<file path="src/rtl/mux4_frame_sequencer.sv">
// Feeder for a 4:1 mux: buffers one 4-bit word and steps sel across all four lanes
// so the mux output becomes a framed serial bitstream with valid/first/last flags.
module mux4_frame_sequencer #(
  parameter bit          MSB_FIRST  = 1'b0,
  parameter int unsigned GAP_CYCLES = 0
) (
  input  logic       clk,
  input  logic       rst,
  input  logic       in_valid,
  output logic       in_ready,
  input  logic [3:0] in_data,
  output logic [3:0] lane,
  output logic [1:0] sel,
  output logic       ser_valid,
  output logic       ser_first,
  output logic       ser_last,
  output logic       busy
);

  typedef enum logic [1:0] {StIdle, StShift, StGap} state_e;

  localparam logic [1:0] SelStart = MSB_FIRST ? 2'd3 : 2'd0;
  // 2'd3 is -1 modulo 4
  localparam logic [1:0] SelStep  = MSB_FIRST ? 2'd3 : 2'd1;
  localparam logic [3:0] GapLast  = (GAP_CYCLES == 0) ? 4'd0 : 4'(GAP_CYCLES - 1);
  localparam bit         HasGap   = (GAP_CYCLES != 0);

  state_e     state_q, state_d;
  logic [3:0] pend_q, pend_d;
  logic       pend_valid_q, pend_valid_d;
  logic [3:0] lane_q, lane_d;
  logic [1:0] sel_q, sel_d;
  logic [1:0] beat_q, beat_d;
  logic [3:0] gap_q, gap_d;
  logic       ser_valid_q, ser_valid_d;
  logic       ser_first_q, ser_first_d;
  logic       ser_last_q, ser_last_d;

  logic accept, frame_end, gap_end, may_load, load;

  assign in_ready  = !pend_valid_q && !rst;
  assign accept    = in_valid && in_ready;
  assign frame_end = (state_q == StShift) && (beat_q == 2'd3);
  assign gap_end   = (state_q == StGap) && (gap_q == GapLast);
  // Without a gap the last beat hands straight over to the next word.
  assign may_load  = (state_q == StIdle) || gap_end || (frame_end && !HasGap);
  assign load      = may_load && pend_valid_q;

  always_comb begin
    state_d      = state_q;
    pend_d       = pend_q;
    pend_valid_d = pend_valid_q;
    lane_d       = lane_q;
    sel_d        = sel_q;
    beat_d       = beat_q;
    gap_d        = gap_q;
    ser_valid_d  = 1'b0;
    ser_first_d  = 1'b0;
    ser_last_d   = 1'b0;

    if (load) begin
      lane_d       = pend_q;
      sel_d        = SelStart;
      beat_d       = 2'd0;
      ser_valid_d  = 1'b1;
      ser_first_d  = 1'b1;
      pend_valid_d = 1'b0;
      state_d      = StShift;
    end else begin
      case (state_q)
        StShift: begin
          if (beat_q != 2'd3) begin
            beat_d      = beat_q + 2'd1;
            sel_d       = sel_q + SelStep;
            ser_valid_d = 1'b1;
            ser_last_d  = (beat_q == 2'd2);
          end else if (HasGap) begin
            gap_d   = 4'd0;
            state_d = StGap;
          end else begin
            state_d = StIdle;
          end
        end
        StGap: begin
          if (gap_end) begin
            state_d = StIdle;
          end else begin
            gap_d = gap_q + 4'd1;
          end
        end
        default: ;
      endcase
    end

    // accept and load are exclusive: accept needs the buffer empty, load needs it full.
    if (accept) begin
      pend_d       = in_data;
      pend_valid_d = 1'b1;
    end
  end

  always_ff @(posedge clk or posedge rst) begin
    if (rst) begin
      state_q      <= StIdle;
      pend_q       <= 4'd0;
      pend_valid_q <= 1'b0;
      lane_q       <= 4'd0;
      sel_q        <= 2'd0;
      beat_q       <= 2'd0;
      gap_q        <= 4'd0;
      ser_valid_q  <= 1'b0;
      ser_first_q  <= 1'b0;
      ser_last_q   <= 1'b0;
    end else begin
      state_q      <= state_d;
      pend_q       <= pend_d;
      pend_valid_q <= pend_valid_d;
      lane_q       <= lane_d;
      sel_q        <= sel_d;
      beat_q       <= beat_d;
      gap_q        <= gap_d;
      ser_valid_q  <= ser_valid_d;
      ser_first_q  <= ser_first_d;
      ser_last_q   <= ser_last_d;
    end
  end

  assign lane      = lane_q;
  assign sel       = sel_q;
  assign ser_valid = ser_valid_q;
  assign ser_first = ser_first_q;
  assign ser_last  = ser_last_q;
  assign busy      = (state_q != StIdle) || pend_valid_q;

endmodule

</file>
<file path="config.mk">
export PLATFORM = asap7
export DESIGN_NAME = mux4_frame_sequencer
export DESIGN_NICKNAME = d
export VERILOG_FILES = /design/src/rtl/mux4_frame_sequencer.sv
export SDC_FILE = /design/constraint.sdc
export NUM_CORES = 1
export LEC_CHECK = 0
export BUFFER_PORTS_ARGS = -buffer_cell BUFx4_ASAP7_75t_R
export CORE_ASPECT_RATIO = 1.1
export CORE_MARGIN = 1
export CORE_UTILIZATION = 60
export CORNER = TC
export CTS_BUF_LIST = BUFx8_ASAP7_75t_R
export CTS_CLUSTER_DIAMETER = 40
export DETAILED_ROUTE_END_ITERATION = 16
export HOLD_SLACK_MARGIN = 2.0
export PLACE_DENSITY = 0.86
export SLEW_MARGIN = 20
export SYNTH_ARGS = -nofsm -noshare
export SYNTH_HDL_FRONTEND = slang
export SYNTH_SLANG_ARGS = --single-unit
</file>
<file path="constraint.sdc">
# times in ps, capacitances in fF
create_clock -name clk -period 269 [get_ports clk]
set_input_delay 26.9 -clock clk [delete_from_list [all_inputs] [get_ports clk]]
set_output_delay 26.9 -clock clk [all_outputs]
set_load 1 [all_outputs]
</file>
* Word-level counts from Yosys, hierarchy flattened
Cells that the tools add are included.
Cells by class: reductions and logical operators 20, bitwise gates (word level) 2, add/sub/neg operators 3, equality and inequality tests 7, muxes and demuxes 19
Operator list (count):
- $mux W2 | 9
- $mux W1 | 9
- $reduce_bool A2 Y1 | 4
- $eq A2 B2 Y1 const B | 3
- $ne A3 B3 Y1 const B | 2
- $reduce_and A3 Y1 | 2
- $logic_and A1 B1 Y1 | 5
- $add A2 B1 Y2 const B | 2
- $add A4 B1 Y4 const B | 1
- $logic_not A4 Y1 | 1
- $pmux W2 S2 | 1
- $logic_or A1 B1 Y1 | 3
- $reduce_bool A3 Y1 | 1
- $eq A2 B1 Y1 const B | 1
- $logic_not A1 Y1 | 2
- $logic_not A2 Y1 | 1
- $ne A2 B2 Y1 const B | 1
- $not A1 Y1 | 2
- $reduce_and A2 Y1 | 1
Word-level totals: bits in registers 22, logic and storage cells 61, input bits 7, output and inout port bits 11

* Depth between registers and ports, before layout
Gate-level depths: netlist of the first run.
word-level depth 7, gate-level depth with buffers 4, gate-level depth less buffers 3

* Worst setup path after synthesis of the first run
No wires, ideal clock.
kind register -> register, start point register beat_q[0], end point register lane_q[0] (netlist: lane[0]), data arrival time 162.4 ps, stages on the path, launching flop included 4, library setup time 23.5 ps, slack 83.1 ps, required time 245.5 ps, buffers on the path 0, period minus slack after synthesis 185.9 ps, cell sequence DFFASRHQNx1 OR2x6 AO21x2 AOI21x1
Between the ends: word-level cells in the longest chain between the ends 4
Ends and longest elaborated chain:
- start, declared | line 33 | logic [1:0] beat_q, beat_d;
- start signal, assigned | line 120 | beat_q <= beat_d;
- $eq A2 B2 Y1 | line 43 | assign frame_end = (state_q == StShift) && (beat_q == 2'd3);
- $logic_and A1 B1 Y1 | line 43
- $logic_or A1 B1 Y1 | line 46 | assign may_load = (state_q == StIdle) || gap_end || (frame_end && !HasGap);
- $logic_and A1 B1 Y1 | line 47 | assign load = may_load && pend_valid_q;
- end signal, assigned | line 118 | lane_q <= lane_d;
- end, declared | line 31 | logic [3:0] lane_q, lane_d;
Every way passes these cells. A chain may end at the register's enable or synchronous reset.

* Worst setup path in the final report of the first run
start point register pend_valid_q, end point output port in_ready
Between the ends: word-level cells in the longest chain between the ends 2
Ends and longest elaborated chain:
- start, declared | line 30 | logic pend_valid_q, pend_valid_d;
- start signal, assigned | line 117 | pend_valid_q <= pend_valid_d;
- $logic_not A1 Y1 | line 41 | assign in_ready = !pend_valid_q && !rst;
- $logic_and A1 B1 Y1 | line 41
- end, declared | line 10 | output logic in_ready,
Every way passes these cells.

==> flow_summary.json, run 1 <==
{
  "totalNegativeSetupSlack_ps": 0,
  "core_area_um2": 17.96,
  "report.final.setup_viol": 0,
  "initial_util": 0.6566,
  "worstPathRequired_ps": 242,
  "worst-slew-pin-transition_ps": 85.75,
  "run_status": "finished, final reports clean",
  "layout.cells.most_common_list": "17 x INVx1, 17 x DFFASRHQNx1, 17 x TIEHIx1, 17 x BUFx4, 8 x AOI21x1",
  "clock_sink_count": 17,
  "port_buffers": 17,
  "worst_path_cell_trace": "BUFx3 -> AND2x2 -> BUFx4",
  "routed_wire_length_per_instance_um": 1.260,
  "syn-mean-instance-area_um2": 0.1512,
  "synth_comb_area_leader": "compound AO/OA/AOI/OAI gates",
  "ctsLongestPathBuffers": 2,
  "drt_first_iter_violations": 13,
  "synth-async-reset-ratio": 1.000,
  "finalWorstSetupSlack_ps": 45.35,
  "timing.reg2reg.setup_slack_ps": 77,
  "ctsRootBufferMaster": "BUFx8",
  "global_placement_routability_congestion": 0.4953,
  "detail_route.wirelength_um": 184,
  "worstSetupEndpointType": "primary output",
  "worstPathMaxFanout": 12,
  "worstPathBufferInverterCount": 2,
  "p_leak_nw": 10.76,
  "adder_cell_share_of_the_synthesized_area": 0,
  "post_synth_and_or_nand_nor_area_fraction": 0.1150,
  "htree_levels": 1,
  "netlist_instances": 78,
  "vias_per_std_cell": 5.315,
  "fp.dieW_um": 6.227,
  "hold_violations": 0,
  "clock_skew_ps": 1.230,
  "synth-xor-area-share": 0.01360,
  "design_area_um2": 15.59,
  "worst_ir_drop_vdd_mv": 9.075,
  "drive_gt1_frac": 0.3509,
  "dp_cells": 142,
  "holdBufCountCts": 0,
  "dieArea_um2": 41.41,
  "rows": 16,
  "cts_resized": 0,
  "place_hpwl_um": 151.8,
  "yosys_warnings": 1,
  "crit_path_top_delay_cell": "DFFASRHQNx1",
  "min-delay-path-class": "primary input to asynchronous set/reset pin",
  "area_growth_from_synthesis_to_layout_pct": 32.14,
  "antennaDiodeCount": 0,
  "nets": 122,
  "grt_first_pass_wirelength_um": 320,
  "cts_made_buffers": 3,
  "fin_cells": 146,
  "cts_tree": "built",
  "worstReg2RegEnd": "lane[1]",
  "critical_path_class": "flop to primary output",
  "insertion_delay_ps": 43,
  "pwr_density_cell_nw_per_um2": 25560,
  "ios": 18,
  "post-cts-setup-buffers": 0,
  "cp_data_arrival_time_ps": 197,
  "timing.critical_path.slowest_cell_delay_ps": 66,
  "max_clock_freq_ghz": 4.471,
  "report.final.slew_viol_count": 0,
  "report.power.total_uw": 398.3,
  "dominantRegCellSynth": "DFFASRHQNx1",
  "final.min_clock_period_ps": 223.7,
  "grt_pass1_vias": 777,
  "route.antenna.remaining_nets": 0,
  "rr_startpoint": "beat_q[0]",
  "worst_r2r_path_depth": 3,
  "synth_compound_area_frac": 0.2200,
  "yosysUniqueCellTypes": 20,
  "groute.usage.overall": 0.06371,
  "number_of_remaining_drc_errors": 0,
  "timing.slew.headroom": 0.7320,
  "max_cap_viol_count": 0,
  "syn-cell-area_um2": 11.80,
  "cpLargestDelayFamily": "flip-flops",
  "cts.reportedPaths.clkPinSlew_ps": 14,
  "grt_start_max_net_pins": 23,
  "drt_first_pass_iters": 2,
  "ys_seq_area_frac": 0.5464,
  "routed-via-count": 776,
  "die_boundary_height_um": 6.650,
  "setup.worst_path.start": "pend_valid_q",
  "placed_area_um2": 15.02,
  "timing.critical_path.from_type": "flop",
  "grt_setup_unrepaired": "false",
  "post-place-ws_ps": 72.63,
  "yosys_register_bits": 17,
  "globalRouteOverflowTotal": 0,
  "final.period_utilization": 0.8314
}
[per-layer routing]
layer,GRT usage,vias to the layer above,wire (µm)
M7,0,-,0
M6,0,0,0
M5,0.01816,0,4
M4,0.03780,9,23
M3,0.1385,48,100
M2,0.1170,412,56
M1,-,307,-
[final cells by class]
cell class	instances	area [µm²]
Sequential cell	17	6.444
Clock buffer	3	0.5249
Fill cell	74	2.377
Tap cell	32	0.9331
Inverter	20	0.9623
Multi-Input combinational cell	38	4.112
Clock inverter	1	0.04374
Timing Repair Buffer	18	1.823
Tie cell	17	0.7436
[worst max-delay path by stage]
stage / cells after the start / end
global placement: 3 / lane[2]
finish: 3 / in_ready
global route: 3 / in_ready
floorplan: 3 / lane[0]
detailed placement: 3 / lane[0]
CTS: 3 / in_ready
[kinds of logic (layout without fill, tap and decap cells)]
group                  count (synthesis)  in the layout
flip-flops                            17             17
XOR/XNOR                               1              1
AO/OA/AOI/OAI                         24             24
AND/OR/NAND/NOR                       13             13
other                                  1             17
buffers and inverters                 22             42
[synth_stat cells, types with 2 or more instances]
cell | count | share of area
DFFASRHQNx1 | 17 | 0.55
INVx2 | 3 | 0.015
OA211x2 | 7 | 0.069
AOI21x1 | 8 | 0.079
NAND2x1 | 2 | 0.015
AND3x1 | 2 | 0.015
AO21x2 | 2 | 0.017
INVx1 | 16 | 0.059
AND2x2 | 2 | 0.015
AO21x1 | 6 | 0.044
AND4x1 | 4 | 0.035
[metrics by stage]
step	hold slack [ps]	utilization
after global routing	11.05	0.8677
final	8.847	0.8677
after floorplan	26.16	-
after detailed placement	56.38	0.8360
after global placement	56.04	0.8360
after CTS	9.205	0.8677
[where the power goes]
group	internal (mW)	switching, mW
registers	0.128	0.0359
logic	0.0973	0.0756
clock network	0.0385	0.0230
total	0.264	0.134
[registers in the layout, indices dropped and copies added, names as in the netlist]
name / cells
lane: 4
pend_q: 4
beat_q: 2
sel: 2
pend_valid_q: 1
ser_first: 1
ser_last: 1
ser_valid: 1
state_q: 1
No activity file was read; power rests on OpenSTA's default activity.
==> inputs of run 2 (changes only) <==
- CORE_UTILIZATION: 60 -> 51
- PLACE_DENSITY: 0.86 -> 0.78
- clock period: 269 -> 195 ps (I/O delays scaled with it)
==> run 2 against run 1 <==
  * Cell area grew 7.2%
  * Register-to-register slack lost 64 ps
  * Non-clock buffer count grew 9
  * Sequential power grew 32%
  * Setup slack lost 42 ps
  * First-iteration DRC count shrank 62%
  * Die area grew 12%
  * Routed wire length grew 3.8%
  * Sequential share of layout area shrank 2.8 points
  * Global-route usage shrank 0.62 points
  * Flip-flop and latch count is the same
  * Clock skew grew 0.11 ps
  * Critical path type unchanged
  * Critical endpoint unchanged
  * Largest cell class unchanged
  * Largest power group unchanged
==> flow_summary.json, run 2 (synthesis results as in run 1) <==
{
  "p_leak_nw": 12.13,
  "post-place-ws_ps": 11.54,
  "max_cap_viol_count": 0,
  "ctsLongestPathBuffers": 2,
  "highest_layer": "M5",
  "worstSetupEndpointType": "primary output",
  "final.period_utilization": 0.9816,
  "insertion_delay_ps": 44,
  "cts_made_buffers": 3,
  "core_area_um2": 22.05,
  "ios": 18,
  "layout.cells.most_common_list": "17 x DFFASRHQNx1, 17 x TIEHIx1, 16 x INVx1, 16 x BUFx4, 8 x AOI21x1",
  "worst-slew-pin-transition_ps": 54.76,
  "worstReg2RegEnd": "lane[2]",
  "ctsRootBufferMaster": "BUFx8",
  "area_growth_from_synthesis_to_layout_pct": 41.66,
  "fp.dieW_um": 6.585,
  "totalNegativeSetupSlack_ps": 0,
  "max_clock_freq_ghz": 5.224,
  "hold_violations": 0,
  "grt_start_max_net_pins": 15,
  "globalRouteOverflowTotal": 0,
  "number_of_remaining_drc_errors": 0,
  "pwr_density_cell_nw_per_um2": 35810,
  "grt_pass1_vias": 836,
  "power.share.sequential": 0.361,
  "timing.slew.headroom": 0.8289,
  "design_area_um2": 16.71,
  "global_placement_routability_congestion": 0.4935,
  "htree_levels": 1,
  "post-route-util": 0.7579,
  "cts_tree": "built",
  "wl_m3_um": 104,
  "p_int_uw": 399.0,
  "clkPwrFrac": 0.152,
  "route.antenna.remaining_nets": 0,
  "grt_setup_unrepaired": "false",
  "power_switching_share": 0.3331,
  "grt_first_pass_wirelength_um": 339,
  "psw_uw": 199.3,
  "report.power.total_uw": 598.3,
  "run_status": "finished, final reports clean",
  "timing.reg2reg.setup_slack_ps": 12,
  "worst_r2r_path_depth": 5,
  "worstPathMaxFanout": 5,
  "comb_power_share": 0.487,
  "routed_wire_length_per_instance_um": 1.201,
  "dieArea_um2": 46.38,
  "report.final.setup_viol": 0,
  "groute.usage.overall": 0.05756,
  "report.final.slew_viol_count": 0,
  "clock_sink_count": 17,
  "cp_data_arrival_time_ps": 172,
  "die_boundary_height_um": 7.044,
  "detail_route.wirelength_um": 191,
  "detail_route.wirelength.m2_um": 66,
  "timing.critical_path.from_type": "flop",
  "worstPathRequired_ps": 176,
  "critical_path_class": "flop to primary output",
  "nets": 131,
  "cts.reportedPaths.clkPinSlew_ps": 14,
  "finalWorstSetupSlack_ps": 3.591,
  "clock_skew_ps": 1.338,
  "min-delay-path-class": "primary input to asynchronous set/reset pin",
  "route.m4.wl_um": 13,
  "antennaDiodeCount": 0,
  "vias_per_std_cell": 5.377,
  "drt_first_iter_violations": 5,
  "initial_util": 0.5350,
  "drt_first_pass_iters": 2,
  "port_buffers": 17,
  "rows": 18,
  "worst_ir_drop_vdd_mv": 17.39,
  "routed-via-count": 855,
  "placed_area_um2": 15.45,
  "rr_startpoint": "state_q[0]",
  "final.min_clock_period_ps": 191.4,
  "drive_gt1_frac": 0.4065,
  "place_hpwl_um": 145.7
}
run 2: worst max path at each step:
stage / from / to / slack, ps
after CTS: state_q[0] / busy / 3
after global routing: pend_valid_q / in_ready / 2
after detailed placement: beat_q[1] / lane[1] / 12
after global placement: beat_q[1] / lane[2] / 14
after floorplan: beat_q[0] / lane[0] / 9
final: pend_valid_q / in_ready / 4
run 2: metal layers:
| layer | track usage | vias up |
|---|---|---|
| M1 | - | 325 |
| M2 | 0.1105 | 478 |
| M3 | 0.1239 | 41 |
| M4 | 0.02114 | 11 |
| M5 | 0.02491 | 0 |
| M6 | 0 | 0 |
| M7 | 0 | - |
run 2: stage by stage:
step	hold slack [ps]	std cells
floorplan	18.76	94
global placement	33.15	149
detailed placement	33.41	149
CTS	2.324	157
global route	4.029	159
finish	2.997	159
run 2: cell type report:
cell class	count	area [µm²]
fillers	103	5.336
tie cells	17	0.7436
well taps	36	1.050
flip-flops and latches	17	6.444
inverters	20	0.9623
clock inverters	1	0.08748
repair buffers	27	2.726
clock buffers	3	0.5249
multi-input cells	38	4.170
run 2: repair_timing:
item | in CTS | in global routing
hold buffers | 1 | 0
gates resized for setup | 3 | 0
endpoints found under the hold margin | 3 | 0
setup endpoints to repair | 2 | 1
setup buffers | 3 | 2
run 2: power groups by stage:
stage               sequential [mW]  clock (mW)  combinational [mW]
finish                        0.216      0.0910               0.292
global route                  0.218      0.0946               0.305
detailed placement            0.218           0               0.260
floorplan                     0.216           0               0.184
CTS                           0.216      0.0909               0.283
global placement              0.216           0               0.257
run 2: worst max-delay path, cell delays in order, from the launching register on:
cell,delay [ps]
DFFASRHQNx1,65
BUFx6f,26
AND2x4,20
BUFx4f,16
==> inputs of run 3 (changes only) <==
- CORE_UTILIZATION: 51 -> 45
- PLACE_DENSITY: 0.78 -> 0.7
- REMOVE_ABC_BUFFERS: not set -> 1
==> run 3 against run 2 <==
  * Flip-flop and latch count is the same
  * Combinational power decreased by 3%
  * Register-to-register slack about the same
  * Via count decreased by 6.9%
  * Core utilization decreased by 8.5 points
  * Clock skew rose by 0.059 ps
  * Maximum frequency grew 0.31%
  * Clock power shrank 4.5%
  * Critical path type unchanged
  * Largest cell class unchanged
==> flow_summary.json, run 3 (synthesis results as in run 1) <==
{
  "run_status": "finished, final reports clean",
  "grt_first_pass_wirelength_um": 327,
  "drt_first_pass_iters": 3,
  "dieArea_um2": 50.71,
  "ios": 18,
  "ctsRootBufferMaster": "BUFx8",
  "worstPathBufferInverterCount": 2,
  "m3_routing_resource_usage_after_global_routing": 0.1044,
  "power.share.sequential": 0.368,
  "finalWorstSetupSlack_ps": 4.177,
  "clock_sink_count": 17,
  "grt.m2_usage": 0.1016,
  "timing.critical_path.slowest_cell_delay_ps": 65,
  "final.period_utilization": 0.9786,
  "core_area_um2": 24.65,
  "psw_uw": 192.1,
  "timing.slew.headroom": 0.8281,
  "port_buffers": 17,
  "ctsLongestPathBuffers": 2,
  "routed-via-count": 796,
  "use_m4": 0.02235,
  "clock_skew_ps": 1.397,
  "detail_route.wirelength_um": 188,
  "report.final.slew_viol_count": 0,
  "global_placement_routability_congestion": 0.4889,
  "worstPathMaxFanout": 4,
  "drt_first_iter_violations": 11,
  "grt_setup_unrepaired": "false",
  "number_of_remaining_drc_errors": 0,
  "clkPwrFrac": 0.149,
  "report.final.setup_viol": 0,
  "insertion_delay_ps": 44,
  "layout.cells.most_common_list": "17 x DFFASRHQNx1, 17 x TIEHIx1, 16 x INVx1, 16 x BUFx4, 8 x AOI21x1",
  "cts_made_buffers": 3,
  "die_boundary_height_um": 7.369,
  "place_hpwl_um": 147.4,
  "cpLargestDelayFamily": "flip-flops",
  "crit_path_top_delay_cell": "DFFASRHQNx1",
  "dp_cells": 151,
  "grt_start_max_net_pins": 13,
  "initial_util": 0.4784,
  "cp_data_arrival_time_ps": 171,
  "critical_path_class": "flop to primary output",
  "power_switching_share": 0.3292,
  "area.sequential_um2": 6.444,
  "comb_power_share": 0.483,
  "nets": 130,
  "worstPathRequired_ps": 176,
  "min-delay-path-class": "primary input to asynchronous set/reset pin",
  "fp.dieW_um": 6.881,
  "post-place-ws_ps": 11.01,
  "rows": 19,
  "layout.filler_cells": 127,
  "final.min_clock_period_ps": 190.8,
  "routed_wire_length_per_instance_um": 1.175,
  "worst_path_cell_trace": "BUFx6f -> AND2x4 -> BUFx4f",
  "drive_gt1_frac": 0.4016,
  "htree_levels": 1,
  "vias_per_std_cell": 4.975,
  "area_growth_from_synthesis_to_layout_pct": 40.67,
  "worst-slew-pin-transition_ps": 55.02,
  "grt_pass1_vias": 808,
  "cts_tree": "built",
  "cts.reportedPaths.clkPinSlew_ps": 14,
  "groute.usage.overall": 0.05161,
  "fin_cells": 160,
  "worst_ir_drop_vdd_mv": 15.17,
  "multiInputGateArea_um2": 4.170,
  "p_int_uw": 391.4,
  "route.antenna.remaining_nets": 0,
  "hold_violations": 0,
  "max_cap_viol_count": 0,
  "pwr_density_cell_nw_per_um2": 35170,
  "busiest_layer": "M3",
  "globalRouteOverflowTotal": 0,
  "p_leak_nw": 11.86,
  "max_clock_freq_ghz": 5.240,
  "worstSetupEndpointType": "primary output",
  "timing.critical_path.from_type": "flop",
  "antennaDiodeCount": 0
}
-- run 3: cell count changes in the layout (fill, tap and decap cells not counted) --
cell and delta:
BUFx6f -1, INVx2 +1, INVx4 -1
-- run 3: cell type report --
| cell class | count | area share |
|---|---|---|
| flip-flops and latches | 17 | 0.3884 |
| clock buffers | 3 | 0.03163 |
| well taps | 38 | 0.06678 |
| clock inverters | 1 | 0.003515 |
| inverters | 20 | 0.05800 |
| repair buffers | 26 | 0.1555 |
| multi-input cells | 38 | 0.2513 |
| tie cells | 17 | 0.04482 |
-- run 3: worst min-delay path: cells and delay by family --
family	cells	cell delay, ps
buffers and inverters	3	60
-- run 3: power by group through the flow --
stage	sequential (mW)	combinational [mW]	clock, mW
after floorplan	0.230	0.158	0
after global placement	0.223	0.248	0
after detailed placement	0.224	0.250	0
after CTS	0.216	0.283	0.0884
after global routing	0.218	0.296	0.0915
final	0.215	0.282	0.0869
-- run 3: path summary, 6_finish.rpt --
path	slack, ps	depth (start not counted)	from	endpoint
setup / recovery	4	3	pend_valid_q	in_ready
hold / removal	7	3	rst	pend_q[3]
setup reg to reg	13	3	beat_q[1]	lane[2]
hold reg to reg	57	1	pend_q[0]	pend_q[0]
max in group asynchronous	135	4	rst	ser_first
min in group clk	24	3	in_valid	pend_q[3]
-- run 3: routing by layer --
| layer | vias up | routed length (µm) | share of wire |
|---|---|---|---|
| M1 | 323 | - | - |
| M2 | 420 | 64 | 0.34 |
| M3 | 43 | 98 | 0.52 |
| M4 | 10 | 16 | 0.085 |
| M5 | 0 | 8 | 0.043 |
| M6 | 0 | 0 | 0 |
| M7 | - | 0 | 0 |
-- run 3: stage by stage --
stage / utilization / cell area [µm²] / hold WS (ps) / power [mW] / setup TNS, ps
6_report: 0.6730 / 16.59 / 6.957 / 0.5835 / 0
5_1_grt: 0.6730 / 16.59 / 6.777 / 0.6054 / 0
4_1_cts: 0.6730 / 16.59 / 6.162 / 0.5865 / 0
3_5_place_dp: 0.6268 / 15.45 / 36.35 / 0.4745 / 0
3_3_place_gp: 0.6268 / 15.45 / 35.87 / 0.4714 / 0
2_1_floorplan: - / 12.26 / 18.76 / 0.3879 / -24.83
-- run 3: timing repair --
action                     in CTS  in global routing
setup buffers                   4                  0
resized for setup               3                  0
hold endpoints to repair        5                  0
hold buffers                    1                  0
setup endpoints to repair       2                  0
